**src/rtl/booth_mul_pkg.sv**
```systemverilog
// Shared definitions for the iterative radix-4 Booth multiplier.
//   state_t        : control FSM states
//   digit_t        : recoded Booth digit selected by a 3-bit multiplier window
//   calc_w()       : internal extended operand width (XLEN+2 rounded up to even)
//   decode_digit() : maps a multiplier window to its Booth digit
package booth_mul_pkg;

    typedef enum logic [1:0] {
        S_IDLE,
        S_BUSY,
        S_DONE
    } state_t;

    typedef enum logic [2:0] {
        DIG_ZERO,
        DIG_P1,
        DIG_P2,
        DIG_N1,
        DIG_N2
    } digit_t;

    // Two extra bits let an unsigned XLEN operand be held as a positive
    // two's-complement value; the even width keeps the radix-4 windows aligned.
    function automatic int calc_w(input int xlen);
        return ((xlen + 3) / 2) * 2;
    endfunction

    function automatic digit_t decode_digit(input logic [2:0] win);
        digit_t dig;
        unique case (win)
            3'b001, 3'b010: dig = DIG_P1;
            3'b011:         dig = DIG_P2;
            3'b100:         dig = DIG_N2;
            3'b101, 3'b110: dig = DIG_N1;
            default:        dig = DIG_ZERO;  // 000 and 111
        endcase
        return dig;
    endfunction

endpackage

```
**src/rtl/booth_mul_iter_pp_sel.sv**
```systemverilog
// Radix-4 Booth partial-product selector (purely combinational).
//   i_window : multiplier bits [2:0] (current digit window incl. guard bit)
//   i_mcand  : sign-extended, already-shifted multiplicand
//   o_pp     : selected partial product (0, M, 2M, ~M or ~2M)
//   o_neg    : carry-in that completes the two's-complement negation
module booth_pp_sel
    import booth_mul_pkg::*;
#(
    parameter int WIDTH = 68
) (
    input  logic [2:0]       i_window,
    input  logic [WIDTH-1:0] i_mcand,
    output logic [WIDTH-1:0] o_pp,
    output logic             o_neg
);

    digit_t w_digit;

    assign w_digit = decode_digit(i_window);

    // Negative digits emit the inverted magnitude and raise o_neg; the
    // accumulator adder absorbs the +1, so no separate negate stage exists.
    always_comb begin
        // NOTE: every output gets a default before the case so no path
        // leaves it unassigned, which would otherwise infer a latch.
        o_pp  = '0;
        o_neg = 1'b0;
        unique case (w_digit)
            DIG_P1: o_pp = i_mcand;
            DIG_P2: o_pp = {i_mcand[WIDTH-2:0], 1'b0};
            DIG_N1: begin
                o_pp  = ~i_mcand;
                o_neg = 1'b1;
            end
            DIG_N2: begin
                o_pp  = ~{i_mcand[WIDTH-2:0], 1'b0};
                o_neg = 1'b1;
            end
            default: o_pp = '0;
        endcase
    end

endmodule

```
**src/rtl/booth_mul_iter.sv**
```systemverilog
// Iterative radix-4 Booth multiplier for the ALU multiply path.
// One Booth digit per cycle, early exit once the remaining multiplier
// digits are all zero, per-operand signedness (MUL/MULH/MULHSU/MULHU).
//   clk, reset            : clock, synchronous active-high reset
//   in_valid / in_ready   : operand handshake (in_ready only in IDLE)
//   src1, src2            : multiplicand, multiplier (XLEN bits)
//   src1_signed/src2_signed : 1 = two's complement, 0 = unsigned
//   out_valid / out_ready : result handshake with full backpressure
//   result                : registered 2*XLEN-bit product
module booth_mul_iter
    import booth_mul_pkg::*;
#(
    parameter int XLEN = 32
) (
    input  logic                clk,
    input  logic                reset,
    input  logic                in_valid,
    output logic                in_ready,
    input  logic [XLEN-1:0]     src1,
    input  logic [XLEN-1:0]     src2,
    input  logic                src1_signed,
    input  logic                src2_signed,
    output logic                out_valid,
    input  logic                out_ready,
    output logic [2*XLEN-1:0]   result
);

    localparam int W      = calc_w(XLEN);
    localparam int W2     = 2 * W;
    localparam int N_ITER = W / 2;
    localparam int CNT_W  = $clog2(N_ITER + 1);

    state_t            r_state;
    state_t            w_state_next;
    logic [W2-1:0]     r_mcand;
    logic [W2-1:0]     r_acc;
    logic [W:0]        r_mplier;
    logic [CNT_W-1:0]  r_cnt;
    logic [2*XLEN-1:0] r_result;

    logic [W-1:0]      w_src1_ext;
    logic [W-1:0]      w_src2_ext;
    logic [W2-1:0]     w_pp;
    logic              w_neg;
    logic [W2-1:0]     w_acc_sum;
    logic [W:0]        w_mplier_shr;
    logic [CNT_W-1:0]  w_cnt_inc;
    logic              w_last;

    assign w_src1_ext = {{(W - XLEN){src1_signed & src1[XLEN-1]}}, src1};
    assign w_src2_ext = {{(W - XLEN){src2_signed & src2[XLEN-1]}}, src2};

    booth_pp_sel #(
        .WIDTH (W2)
    ) u_pp_sel (
        .i_window (r_mplier[2:0]),
        .i_mcand  (r_mcand),
        .o_pp     (w_pp),
        .o_neg    (w_neg)
    );

    assign w_acc_sum    = r_acc + w_pp + {{(W2 - 1){1'b0}}, w_neg};
    assign w_mplier_shr = {{2{r_mplier[W]}}, r_mplier[W:2]};
    assign w_cnt_inc    = r_cnt + CNT_W'(1);

    // Once the shifted multiplier is all 0s or all 1s every further window
    // is 000 or 111, i.e. a zero digit, so the product is already complete.
    assign w_last = (w_mplier_shr == '0) || (w_mplier_shr == '1) ||
                    (w_cnt_inc == CNT_W'(N_ITER));

    // ---------------- control FSM ----------------
    always_ff @(posedge clk) begin
        // NOTE: sequential state uses non-blocking assignments so every
        // register samples pre-edge values regardless of statement order.
        if (reset) r_state <= S_IDLE;
        else       r_state <= w_state_next;
    end

    always_comb begin
        w_state_next = r_state;
        in_ready     = 1'b0;
        out_valid    = 1'b0;
        unique case (r_state)
            S_IDLE: begin
                in_ready = 1'b1;
                if (in_valid) w_state_next = S_BUSY;
            end
            S_BUSY: begin
                if (w_last) w_state_next = S_DONE;
            end
            S_DONE: begin
                out_valid = 1'b1;
                if (out_ready) w_state_next = S_IDLE;
            end
            default: w_state_next = S_IDLE;
        endcase
    end

    // ---------------- datapath ----------------
    always_ff @(posedge clk) begin
        if (reset) begin
            r_mcand  <= '0;
            r_acc    <= '0;
            r_mplier <= '0;
            r_cnt    <= '0;
            r_result <= '0;
        end else begin
            unique case (r_state)
                S_IDLE: begin
                    if (in_valid) begin
                        r_mcand  <= {{W{w_src1_ext[W-1]}}, w_src1_ext};
                        r_mplier <= {w_src2_ext, 1'b0};
                        r_acc    <= '0;
                        r_cnt    <= '0;
                    end
                end
                S_BUSY: begin
                    r_acc    <= w_acc_sum;
                    r_mcand  <= {r_mcand[W2-3:0], 2'b00};
                    r_mplier <= w_mplier_shr;
                    r_cnt    <= w_cnt_inc;
                    // Capture straight from the final sum so the output
                    // port is always a register, never the adder.
                    if (w_last) r_result <= w_acc_sum[2*XLEN-1:0];
                end
                default: ;
            endcase
        end
    end

    assign result = r_result;

endmodule

```
**config.mk**
```make
export PLATFORM = ihp-sg13g2
export DESIGN_NAME = booth_mul_iter
export DESIGN_NICKNAME = d
export VERILOG_FILES = /design/src/rtl/booth_mul_pkg.sv /design/src/rtl/booth_mul_iter_pp_sel.sv /design/src/rtl/booth_mul_iter.sv
export SDC_FILE = /design/constraint.sdc
export NUM_CORES = 1
export LEC_CHECK = 0
export CORE_MARGIN = 22
export CORE_UTILIZATION = 55
export CTS_BUF_LIST = sg13g2_buf_8
export DETAILED_ROUTE_END_ITERATION = 10
export DONT_BUFFER_PORTS = 1
export PLACE_DENSITY = 0.72
export SLEW_MARGIN = 20
export SYNTH_ARGS = -nofsm -noshare
export SYNTH_HDL_FRONTEND = slang
export SYNTH_HIERARCHICAL = 1
export SYNTH_SLANG_ARGS = --single-unit
```
**constraint.sdc**
```tcl
create_clock -name clk -period 3.4 [get_ports clk]
set_clock_uncertainty 0.1 [all_clocks]
set_input_delay 0.68 -clock clk [delete_from_list [all_inputs] [get_ports clk]]
set_output_delay 0.68 -clock clk [all_outputs]
set_load 0.01 [all_outputs]
```
* Word-level counts from Yosys, hierarchy flattened
Index checks and enable logic that the tools add are counted.
** Word-level totals
- Bits in registers :: 242
- Latch bits :: 0
- Memory bits (writable) :: 0
- Memory bits (read-only) :: 0
- Bits of input ports :: 70
- Output and inout bits :: 66
- Logic and storage cells :: 61
- Memories :: 0
** Cells by class
- Add/sub/neg operators :: 3
- Multipliers :: 0
- Div/mod/pow operators :: 0
- Order comparisons :: 0
- Eq/ne operators :: 17
- Shifts and indexed selects :: 0
- Muxes and demuxes :: 17
- Bitwise operators :: 5
- Reductions and logical operators :: 12
** Operators by type and width (count)
- 68-bit case mux with 2 select lines :: 2
- 68-bit case mux with 4 select lines :: 1
- 68-bit 2-to-1 mux :: 2
- 68-bit inverter :: 2
- 35-bit case mux with 2 select lines :: 1
- 68-bit by 1-bit adder with 68-bit output :: 1
- 68-bit adder :: 1
- 35-bit equality test, second input constant :: 1
- 35-bit logical NOT :: 1
- 35-bit 2-to-1 mux :: 1
- 3-bit by 2-bit equality test with 1-bit output, second input constant :: 4
- 3-bit equality test, second input constant :: 4
- 3-bit case mux with 4 select lines :: 1
- 5-bit case mux with 2 select lines :: 1
- 3-bit by 1-bit equality test with 1-bit output, second input constant :: 2
- 2-bit 2-to-1 mux :: 3
- 2-bit != test, second input constant :: 3
- 2-bit case mux with 3 select lines :: 1
- 3-bit AND reduction :: 2
- 2-bit OR reduction :: 3
- 5-bit by 1-bit adder with 5-bit output, second input constant :: 1
- 5-bit equality test, second input constant :: 1
- 5-bit 2-to-1 mux :: 1
- 2-bit AND reduction :: 2
- other kinds (8) :: 12

* Depth between registers and ports, before layout
Gate-level depths: netlist of the first run.
- Word-level depth :: 8
- Gate-level depth with buffers :: 24
- Depth with buffers taken out :: 17

* Hierarchy
Netlist of the first run, hierarchy kept.
** Modules (own cells, without submodules)
- booth_mul_iter :: times used 1, cells an instance 2046, area each 28034.1 µm², seq. area each 11659.3 µm²
- booth_pp_sel :: times used 1, cells an instance 381, area each 3424.8 µm², seq. area each 0.0 µm²

* Worst setup path after synthesis of the first run
OpenSTA, ideal clock, no wires.
- Path type :: register -> register
- Start :: register r_mplier[2]
- End :: register r_result[62] (netlist: result[62])
- Library setup time :: 124 ps
- Arrival time :: 2775 ps
- Required time :: 3176 ps
- Slack :: 401 ps
- Cell stages (with the launch flop) :: 23
- Buffers on the path :: 5
- Clock period less this slack :: 2999 ps
- Cell sequence :: dfrbpq_1 > buf_2 > buf_1 > nor2b_1 > nor2_1 > o21ai_1 > buf_8 > xor2_1 > nand4_1 > nor3_2 > nand3_1 > nor4_2 > a221oi_1 > buf_4 > a221oi_1 > or4_2 > nand4_1 > a21oi_2 > or3_2 > buf_8 > and3_1 > o21ai_1 > a21oi_2
** Between the ends
- Word-level cells in the longest chain between the ends :: 7
- Elaborated cells between the ends (all ways) :: 23
- Those cells by class :: 2 x add/sub; 11 x eq/ne; 3 x mux; 7 x reduce/logical
** RTL lines
- from (decl) :: line booth_mul_iter.sv:37 : logic [W:0] r_mplier;
- from (signal assigned) :: line booth_mul_iter.sv:112 : r_mplier <= {w_src2_ext, 1'b0};
- from (signal assigned) :: line booth_mul_iter.sv:120 : r_mplier <= w_mplier_shr;
- 3-bit equality test, or another cell as far along :: line booth_mul_pkg.sv:30 : unique case (win)
- 2-bit OR reduction :: line booth_mul_pkg.sv:30
- 3-bit case mux with 4 select lines (*) :: line booth_mul_pkg.sv:30
- 3-bit equality test, or another cell as far along :: line booth_mul_iter_pp_sel.sv:28 : unique case (w_digit)
- 68-bit case mux with 4 select lines (*) :: line booth_mul_iter_pp_sel.sv:28
- named net w_pp[32] :: line booth_mul_iter.sv:43 : logic [W2-1:0] w_pp;
- 68-bit adder (*) :: line booth_mul_iter.sv:62 : assign w_acc_sum = r_acc + w_pp + {{(W2 - 1){1'b0}}, w_neg};
- 68-bit by 1-bit adder with 68-bit output (*) :: line booth_mul_iter.sv:62
- to (signal assigned) :: line booth_mul_iter.sv:124 : if (w_last) r_result <= w_acc_sum[2*XLEN-1:0];
- to (decl) :: line booth_mul_iter.sv:39 : logic [2*XLEN-1:0] r_result;
Mark *: on every way through the listed nets, which the timed path passes. The rest lies on a longest branch.
A chain may end at the register's enable or synchronous reset.

* Worst setup path after layout of the first run
Same ends and word-level chain as after synthesis.

==> metrics, run 1 <==
Max-cap violations=0; Final setup viols=0; clk sinks=234; status=finished clean; crit path time final=roughly 3.3 ns; final net count=roughly 2.7k; CTS tree=built; leakage power=roughly 1500 nW; hpwl dp=about 50,000 um; clock buffer depth=3; initial antenna violation count=0; Worst Path Required=3.46 ns; Slew Limit Headroom=80.1%; Die X=approximately 280 um; cts bufs inserted=39; Crit. End Element=flip-flop; PD cells=~190 mW/mm^2; sequential cell area=0.0115 sq mm; NetSw=roughly 0.0014 W; final routed DRC violation total=0; largest net degree at the start of global routing=around 240; vias=16.4k; drt via density=around 6.2; DR pass1 iterations=5; slowest stage delay, CP=0.23 ns; family with the most delay on the worst path=simple AND/OR/NAND/NOR gates; layout filler cell count=around 3.1k; endpoints failing hold=0; cell depth of the worst setup path=23; routability cong.=roughly 0.54; worst skew pair latency=a little under 0.3 ns; crit path max fanout=8; Fmax=305 MHz; standard-cell row count=between 60 and 70; crit path buf inv count=6; Critical R2R Launch=r_mplier[2]; vias in the first global route=about 16k; r2r worst-path depth=23; kind of critical path=flip-flop to flip-flop; hold depth=2; I/O pin cnt=roughly 140; Comb pwr share=between 10% and 20%; Final Cycle Share=96.3%; routed len/inst=24.4 um; GRT overflow=0; clock root buffer=buf_8; layout overhead on the synthesized area=9.03%; core box area=between 0.05 and 0.06 sq mm; post-route insts no fill=roughly 2.7k; Multi-input gate area=about 0.017 sq mm; Hold WC Path Type=flip-flop to flip-flop; Die Y=between 200 and 300 um; Worst Setup Start Kind=flip-flop; RSZ-0062 raised after global routing=yes; All-Layer GR Usage=roughly 10%; Syn Inst Count=about 2.4k; Critical-path top delay cell=dfrbpq_2; Avg Cell Area, Syn=12.9 sq um; Starting Density=55.8%; final slew viol count=0; Routed Antenna Nets=0; maximum VDD drop=0.00560 V; Syn. warnings=4; sequential share of power=about three fifths; drt total wl=roughly 65,000 um; Int Power=0.00510 W; ratio of cells with drive above 1 in the final layout=4.47%; arrival time worst endpoint=between 3 and 4 ns; TAP cells=0; hold path start=result[60]; max-fanout violation count=0; dpl cells=about 2.6k; global-route wire length before repair=100,000 um; Hold Path Sink=result[60]; Mapped Area=0.0310 sq mm; Antenna diodes=0; H-Tree Depth=3; drt first-iter violations=between 800 and 900; Cell Chain, Critical Path=buf_4 > buf_1 > nor2b_2 > nor2_1 > o21ai_1 > xor2_1 > nand4_1 > nor3_2 > nand3_1 > buf_1 > nor2_1 > a221oi_1 > buf_2 > a221oi_1 > buf_2 > or4_1 > nand4_1 > buf_2 > a21oi_2 > o21ai_1 > and3_1 > o21ai_1 > a21oi_2; Clock transition at path regs=~0.03 ns; Slew @ Worst Pin=0.499 ns; power consumption=around 0.0065 W; clock power share=25.0%; total die area=around 0.08 sq mm; Port Buffers=0; FF-to-FF setup slack=roughly 0.12 ns; Sw Ratio=between 20% and 30%; reg2reg end=result[62]
==> how the worst max path moves through the flow <==
stage | startpoint | to | slack [ns]
6_report | r_mplier[2] | result[62] | 0.12
2_1_floorplan | r_mplier[2] | result[62] | 0.40
4_1_cts | r_mplier[0] | result[62] | 0.009
3_3_place_gp | r_mplier[0] | result[62] | 0.07
5_1_grt | r_mplier[2] | result[62] | -0.08
3_5_place_dp | r_mplier[0] | result[62] | 0.007
==> worst reg2reg max path: cells and delay by family (launching register included) <==
| family | cells | stage delay (ns) |
|---|---|---|
| xor+xnor | 1 | 0.16 |
| flops | 1 | 0.23 |
| compound gates | 7 | 0.79 |
| buf+inv | 6 | 0.72 |
| simple gates | 9 | 1.17 |
==> routing by layer <==
metal / part of all wire, % / track usage [%] / vias up / routed length, um
Metal5: 0.071 / 0 / - / 46
Metal4: 3.8 / 0.156 / 2 / 2480
Metal3: 47 / 17.5 / 477 / 30600
Metal2: 49 / 24.1 / 7421 / 31900
Metal1: - / - / 8548 / -
==> state kept, by name (all words and copies together) (netlist names) <==
signal,flops
r_acc,64
r_mplier,35
r_mcand,64
r_cnt,5
result,64
r_state,2
==> layout by cell type (no fill, tap or decap), types with 42 or more instances in the layout <==
| cell | count |
|---|---|
| a21oi_1 | 254 |
| nor2_1 | 363 |
| dfrbpq_1 | 233 |
| buf_1 | 223 |
| tiehi | 234 |
| nor3_1 | 70 |
| buf_2 | 42 |
| a22oi_1 | 162 |
| nor2b_1 | 135 |
| buf_8 | 49 |
| o21ai_1 | 177 |
| xor2_1 | 61 |
| xnor2_1 | 82 |
| inv_1 | 43 |
| nand2_1 | 261 |
==> what timing repair did <==
item                                    in CTS  in global routing
endpoints found under the setup margin       2                 47
gates resized for setup                      0                 31
hold endpoints to repair                     0                  0
setup buffers                                3                 56
hold buffers                                 0                  0
pin swaps                                    3                 43
==> final cells by class <==
| cell class | count | share of cell area [%] |
|---|---|---|
| multi-input cells | 1832 | 50.9 |
| flip-flops and latches | 234 | 33.9 |
| repair buffers | 276 | 6.60 |
| tie cells | 234 | 5.02 |
| clock buffers | 41 | 2.86 |
| inverters | 41 | 0.660 |
| clock inverters | 4 | 0.0751 |
==> power groups by stage <==
stage / clock (W) / sequential [W] / combinational (W)
floorplan: 0 / 0.00393 / 0.000732
global placement: 0 / 0.00398 / 0.000848
detailed placement: 0 / 0.00398 / 0.000872
CTS: 0.00164 / 0.00394 / 0.000876
global route: 0.00175 / 0.00395 / 0.00103
finish: 0.00163 / 0.00395 / 0.000927
==> metrics by stage <==
stage	hold WS [ns]	setup WS, ns	cell area, sq um	setup TNS (ns)	util (%)
after floorplan	0.197	0.401	32700	0	-
after global placement	0.217	0.0732	32200	0	58.0
after detailed placement	0.219	0.00683	32200	0	58.0
after CTS	0.229	0.00871	33200	0	59.8
after global routing	0.251	-0.0826	33800	-0.153	60.9
final	0.221	0.125	33800	0	60.9
(Power assumes the default switching activity.)
==> inputs of run 2 (changes only) <==
- PLACE_DENSITY: 0.72 -> 0.75
- clock period: 3.4 -> 3 ns (I/O delays scaled with it)
==> run 2 against run 1 <==
Compared with the run above: the flow now finishes with violations (setup timing); global-route usage rose by 0.58 points; sequential share of layout area fell by 1.8 points; register-to-register slack got worse by 0.27 ns; die area did not move; final area rose by 5.5%; non-clock buffer count rose by 195; first-iteration DRC count rose by 26%.
==> metrics, run 2 (synthesis results as in run 1) <==
TAP cells=0 (unchanged); power consumption=0.00749 W (+15%); post-route insts no fill=2,856 (+7.3%); Cell Chain, Critical Path=buf_8 > buf_16 > nor2b_1 > nor2_1 > o21ai_1 > xor2_1 > nand4_1 > nor3_2 > buf_2 > o21ai_1 > buf_1 > and4_1 > o21ai_1 > a221oi_1 > buf_2 > nor4_2 > buf_2 > nor3_2 > o21ai_1 > xnor2_1 > a21o_1 > a21oi_2 > nor2_2; final routed DRC violation total=0 (unchanged); Slew @ Worst Pin=0.615 ns (+0.116 ns); kind of critical path=flip-flop to flip-flop; cts bufs inserted=39 (unchanged); vias in the first global route=16.7k (+6.2%); worst skew pair latency=0.29 ns (about the same); Fmax=318 MHz (+4.1%); Critical-path top delay cell=xnor2_1; most frequent cells in the layout=buf_1, nor2_1, nand2_1; commonest non-fill, non-tap cell in the layout=buf_1; layout filler cell count=2,998 (-2.4%); leakage power=1390 nW (-6.5%); Port Buffers=0 (unchanged); Final Cycle Share=105% (+8.5 points); crit path time final=3.14 ns (-0.130 ns); routability cong.=0.522 (-2.8%); most used cell, CP=o21ai_1; RSZ-0062 raised after global routing=yes; Finished Core Util=64.2% (+3.4 points); GRT overflow=0 (unchanged); Routed Antenna Nets=0 (unchanged); All-Layer GR Usage=10.9% (+0.58 points); top layer in use=Metal4; Metal3 WL=31,500 um (+3.1%); layout overhead on the synthesized area=15.1%; crit path max fanout=8 (unchanged); Worst Setup Start Kind=flip-flop; total die area=0.0792 sq mm (unchanged); CTS tree=built; post-route setup TNS=-2.85 ns (-2.85 ns); worst setup margin=-0.145 ns (-0.270 ns); drt via density=6.12 (-0.95%); clk sinks=234 (unchanged); largest net degree at the start of global routing=235 (unchanged); dpl cells=2,712 (+6.0%); family with the most delay on the worst path=compound AO/OA/AOI/OAI gates; core box area=0.0556 sq mm (unchanged); max-fanout violation count=0 (unchanged); Die X=281 um (unchanged); drt total wl=68,400 um (+5.2%); Starting Density=55.8% (unchanged); standard-cell row count=62 (unchanged); global-route wire length before repair=106,000 um (+6.0%); hpwl dp=52,400 um (+3.7%); drt first-iter violations=1,136 (+26%); FF-to-FF setup slack=-0.14 ns (-0.27 ns); Metal2 WL=33,500 um (+4.9%); maximum VDD drop=0.0112 V (+100%); final slew viol count=0 (unchanged); final net count=2,923 (+7.1%); failing checks=setup timing; Antenna diodes=0 (unchanged); Slew Limit Headroom=75.5% (-4.6 points); Max-cap violations=0 (unchanged); routed len/inst=24.0 um (-1.9%); Clock transition at path regs=0.03 ns (about the same); slowest stage delay, CP=0.21 ns (-0.02 ns); endpoints failing hold=0 (unchanged); H-Tree Depth=3 (unchanged); ratio of cells with drive above 1 in the final layout=7.00% (+2.5 points); Die Y=281 um (unchanged); crit path buf inv count=6 (unchanged); clock root buffer=buf_8; PD cells=210 mW/mm^2 (+9.1%); vias=17.5k (+6.3%); routed wl Metal4=3440 um (+38%); status=complete, but fails checks; I/O pin cnt=136 (unchanged); clock buffer depth=3 (unchanged); Worst Path Required=3.06 ns (-0.40 ns); Crit. End Element=flip-flop; arrival time worst endpoint=3.20 ns (-0.14 ns); Final setup viols=38 (+38); Hold WC Path Type=flip-flop to flip-flop; initial antenna violation count=0 (unchanged); DR pass1 iterations=5 (unchanged)
run 2: changes by cell type in the layout (fill, tap and decap cells not counted), sizes merged:
cell and delta:
inv -1, buf +195
run 2: final timing paths:
path	start	cells after the start	end
min	result[56]	2	result[56]
min reg2reg	result[56]	2	result[56]
max	r_mplier[2]	23	r_acc[40]
max reg2reg	r_mplier[2]	23	r_acc[40]
run 2: worst reg2reg max path: cells and delay by family, from the launching register on:
kind	cells	stage delay, ns
AND/OR/NAND/NOR	8	0.79
AO/OA/AOI/OAI	7	0.90
XOR/XNOR	2	0.37
buffers and inverters	6	0.65
flip-flops	1	0.20
run 2: cell type report:
type	instances	area (sq um)	area share, %
multi-input cells	1832	17400	48.8
tie cells	234	1700	4.76
clock buffers	41	967	2.71
inverters	41	225	0.630
repair buffers	471	3900	10.9
clock inverters	3	21.8	0.0610
flip-flops and latches	234	11500	32.1
run 2: metrics by stage:
step	worst slack [ns]	cell area, sq um	hold WS (ns)
floorplan	0.00119	32700	0.197
global placement	0.0481	33500	0.217
detailed placement	-0.122	33500	0.225
CTS	0.000743	35000	0.234
global route	-0.432	35700	0.252
finish	-0.145	35700	0.226
run 2: layer usage:
| metal | track usage [%] | up-vias |
|---|---|---|
| Metal5 | 0 | - |
| Metal4 | 0.129 | 0 |
| Metal3 | 18.0 | 608 |
| Metal2 | 26.1 | 7924 |
| Metal1 | - | 8947 |
run 2: where the power goes:
| group | switching, W | total [W] | internal (W) |
|---|---|---|---|
| registers | 0.000100 | 0.00447 | 0.00437 |
| logic | 0.000702 | 0.00116 | 0.000462 |
| clock network | 0.000833 | 0.00185 | 0.00101 |
| total | 0.00164 | 0.00749 | 0.00585 |
run 2: what timing repair did:
| action | CTS | global route |
|---|---|---|
| pin swaps | 40 | 122 |
| gates resized for setup | 19 | 78 |
| hold buffers | 0 | 0 |
| setup buffers | 57 | 60 |
| setup endpoints to repair | 30 | 73 |
==> inputs of run 3 (changes only) <==
- CORE_MARGIN: 22 -> 20
==> run 3 against run 2 <==
Compared with the run above: the flow still finishes with violations (setup timing); critical endpoint is now r_acc[62]; core utilization rose by 1.4 points; largest power group unchanged; total power rose by 1.2%; die area fell by 2.8%; sequential power barely moved; sequential share of layout area fell by 0.70 points; combinational power rose by 5%; final cell count rose by 2.3%; critical path type unchanged; critical path depth did not move; global-route usage rose by 0.64 points.
==> metrics, run 3 (synthesis results as in run 1) <==
status=complete, but fails checks; failing checks=setup timing; All-Layer GR Usage=11.5% (+0.64 points); slowest stage delay, CP=0.28 ns (+0.07 ns); ratio of cells with drive above 1 in the final layout=7.97% (+0.97 points); Routed Antenna Nets=0 (unchanged); GRT overflow=0 (unchanged); Max-cap violations=0 (unchanged); routability cong.=0.528 (+1.3%); clock root buffer=buf_8; maximum VDD drop=0.00801 V (-29%); total die area=0.0770 sq mm (-2.8%); max-fanout violation count=0 (unchanged); Cell Area, Placed=0.0338 sq mm (+0.81%); Slew Limit Headroom=80.2% (+4.7 points); routed len/inst=24.2 um (+0.92%); crit path buf inv count=6 (unchanged); Critical-path top delay cell=or4_2; arrival time worst endpoint=3.21 ns (about the same); Fmax=319 MHz (+0.26%); H-Tree Depth=3 (unchanged); final routed DRC violation total=0 (unchanged); Multi-input gate area=0.0175 sq mm (+0.36%); final slew viol count=0 (unchanged); CTS tree=built; Clock transition at path regs=0.04 ns (about the same); sequential cell area=0.0115 sq mm (about the same); Slew @ Worst Pin=0.497 ns (-0.118 ns); vias=17.7k (+1.4%); Hold WC Path Type=flip-flop to flip-flop; Cell Chain, Critical Path=buf_8 > buf_16 > buf_16 > buf_16 > nor2b_2 > a22oi_1 > o21ai_1 > buf_2 > nand2_1 > o21ai_1 > or4_1 > a22oi_1 > nor3_2 > buf_1 > nor3_2 > a221oi_1 > or4_2 > nand4_1 > a21oi_2 > o21ai_1 > nand4_1 > nor2b_2 > a21oi_2; crit path max fanout=8 (unchanged); drt total wl=70,700 um (+3.3%); clk sinks=234 (unchanged); clock buffer depth=3 (unchanged); core box area=0.0556 sq mm (unchanged); standard-cell row count=62 (unchanged); final net count=2,989 (+2.3%); Worst Setup Start Kind=flip-flop; worst skew pair latency=0.29 ns (about the same); worst setup margin=-0.137 ns (+0.00807 ns); Worst Path Required=3.07 ns (about the same); endpoints failing hold=0 (unchanged); hpwl dp=53,000 um (+1.2%); Hold-fix buffers, CTS=0 (unchanged); RSZ-0062 raised after global routing=yes; Port Buffers=0 (unchanged); layout overhead on the synthesized area=17.7%; cts bufs inserted=39 (unchanged); vias in the first global route=16.8k (+0.28%); TAP cells=0 (unchanged); DR pass1 iterations=4 (-1); kind of critical path=flip-flop to flip-flop; Die Y=277 um (-1.4%); Final setup viols=20 (-47%); I/O pin cnt=136 (unchanged); PD cells=207 mW/mm^2 (-1.1%); leakage power=1370 nW (-1.5%); layout filler cell count=2,860 (-4.6%); Crit. End Element=flip-flop; initial antenna violation count=0 (unchanged); dpl cells=2,752 (+1.5%); crit path time final=3.14 ns (-0.00807 ns); drt via density=6.07 (-0.88%); post-route insts no fill=2,922 (+2.3%); most frequent cells in the layout=buf_1, nor2_1, nand2_1; Final Cycle Share=105% (-0.27 points); largest net degree at the start of global routing=235 (unchanged); fin area=0.0365 sq mm (+2.3%); Die X=277 um (-1.4%); Antenna diodes=0 (unchanged); Starting Density=55.8% (unchanged); family with the most delay on the worst path=simple AND/OR/NAND/NOR gates; global-route wire length before repair=108,000 um (+1.4%); commonest non-fill, non-tap cell in the layout=buf_1; drt first-iter violations=1,209 (+6.4%)
## run 3: cell types whose count changed in the layout (fill, tap and decap cells not counted), moves of 8 or more
cell	before	now
buf_1	385	435
nor2b_1	125	114
nor2b_2	12	23
nor2_1	354	346
buf_2	60	68
nor2_2	12	20
## run 3: final timing paths
check | from | to | slack [ns] | cells after the start
setup / recovery | r_mplier[2] | r_acc[62] | -0.14 | 23
hold / removal | result[56] | result[56] | 0.22 | 2
setup reg to reg | r_mplier[2] | r_acc[62] | -0.14 | 23
hold reg to reg | result[56] | result[56] | 0.22 | 2
## run 3: what timing repair did
item | 4_1_cts | 5_1_grt
gates resized for setup | 38 | 105
endpoints found under the setup margin | 45 | 72
endpoints found under the hold margin | 0 | 0
setup buffers | 65 | 75
pin swaps | 51 | 130
## run 3: final cells by class
cell class	count	share of cell area, %
multi-input combinational	1832	47.9
sequential	234	31.4
timing repair buffer	537	12.7
tie	234	4.65
clock buffer	42	2.71
inverter	41	0.616
clock inverter	2	0.0348
## run 3: layer usage
metal | global-route usage [%] | up-vias | wire length [um]
Metal1 | - | 9099 | -
Metal2 | 27.9 | 7956 | 35200
Metal3 | 18.8 | 661 | 31800
Metal4 | 0.191 | 10 | 3550
Metal5 | 0 | - | 100
## run 3: worst register-to-register path: stages (launching register included)
cell and delay (ns):
dfrbpq_2 0.22, buf_8 0.10, buf_16 0.08, buf_16 0.07, buf_16 0.07, nor2b_2 0.08
a22oi_1 0.09, o21ai_1 0.11, buf_2 0.11, nand2_1 0.05, o21ai_1 0.08, or4_1 0.23
a22oi_1 0.13, nor3_2 0.07, buf_1 0.09, nor3_2 0.16, a221oi_1 0.16, or4_2 0.28
nand4_1 0.08, a21oi_2 0.08, o21ai_1 0.22, nand4_1 0.17, nor2b_2 0.12, a21oi_2 0.05
## run 3: power by group
part           internal [W]  switching, W
sequential          0.00437      0.000103
clock               0.00104      0.000839
combinational      0.000502      0.000718
## run 3: per-stage QoR
step / utilization (%) / hold WS (ns) / setup WS (ns) / setup TNS (ns) / power, W
floorplan: - / 0.197 / 0.00119 / 0 / 0.00528
global placement: 60.8 / 0.216 / -0.0968 / -0.219 / 0.00555
detailed placement: 60.8 / 0.219 / -0.259 / -2.59 / 0.00559
CTS: 63.8 / 0.228 / -0.0234 / -0.0234 / 0.00748
global route: 65.7 / 0.255 / -0.309 / -10.20 / 0.00784
finish: 65.7 / 0.220 / -0.137 / -1.07 / 0.00757
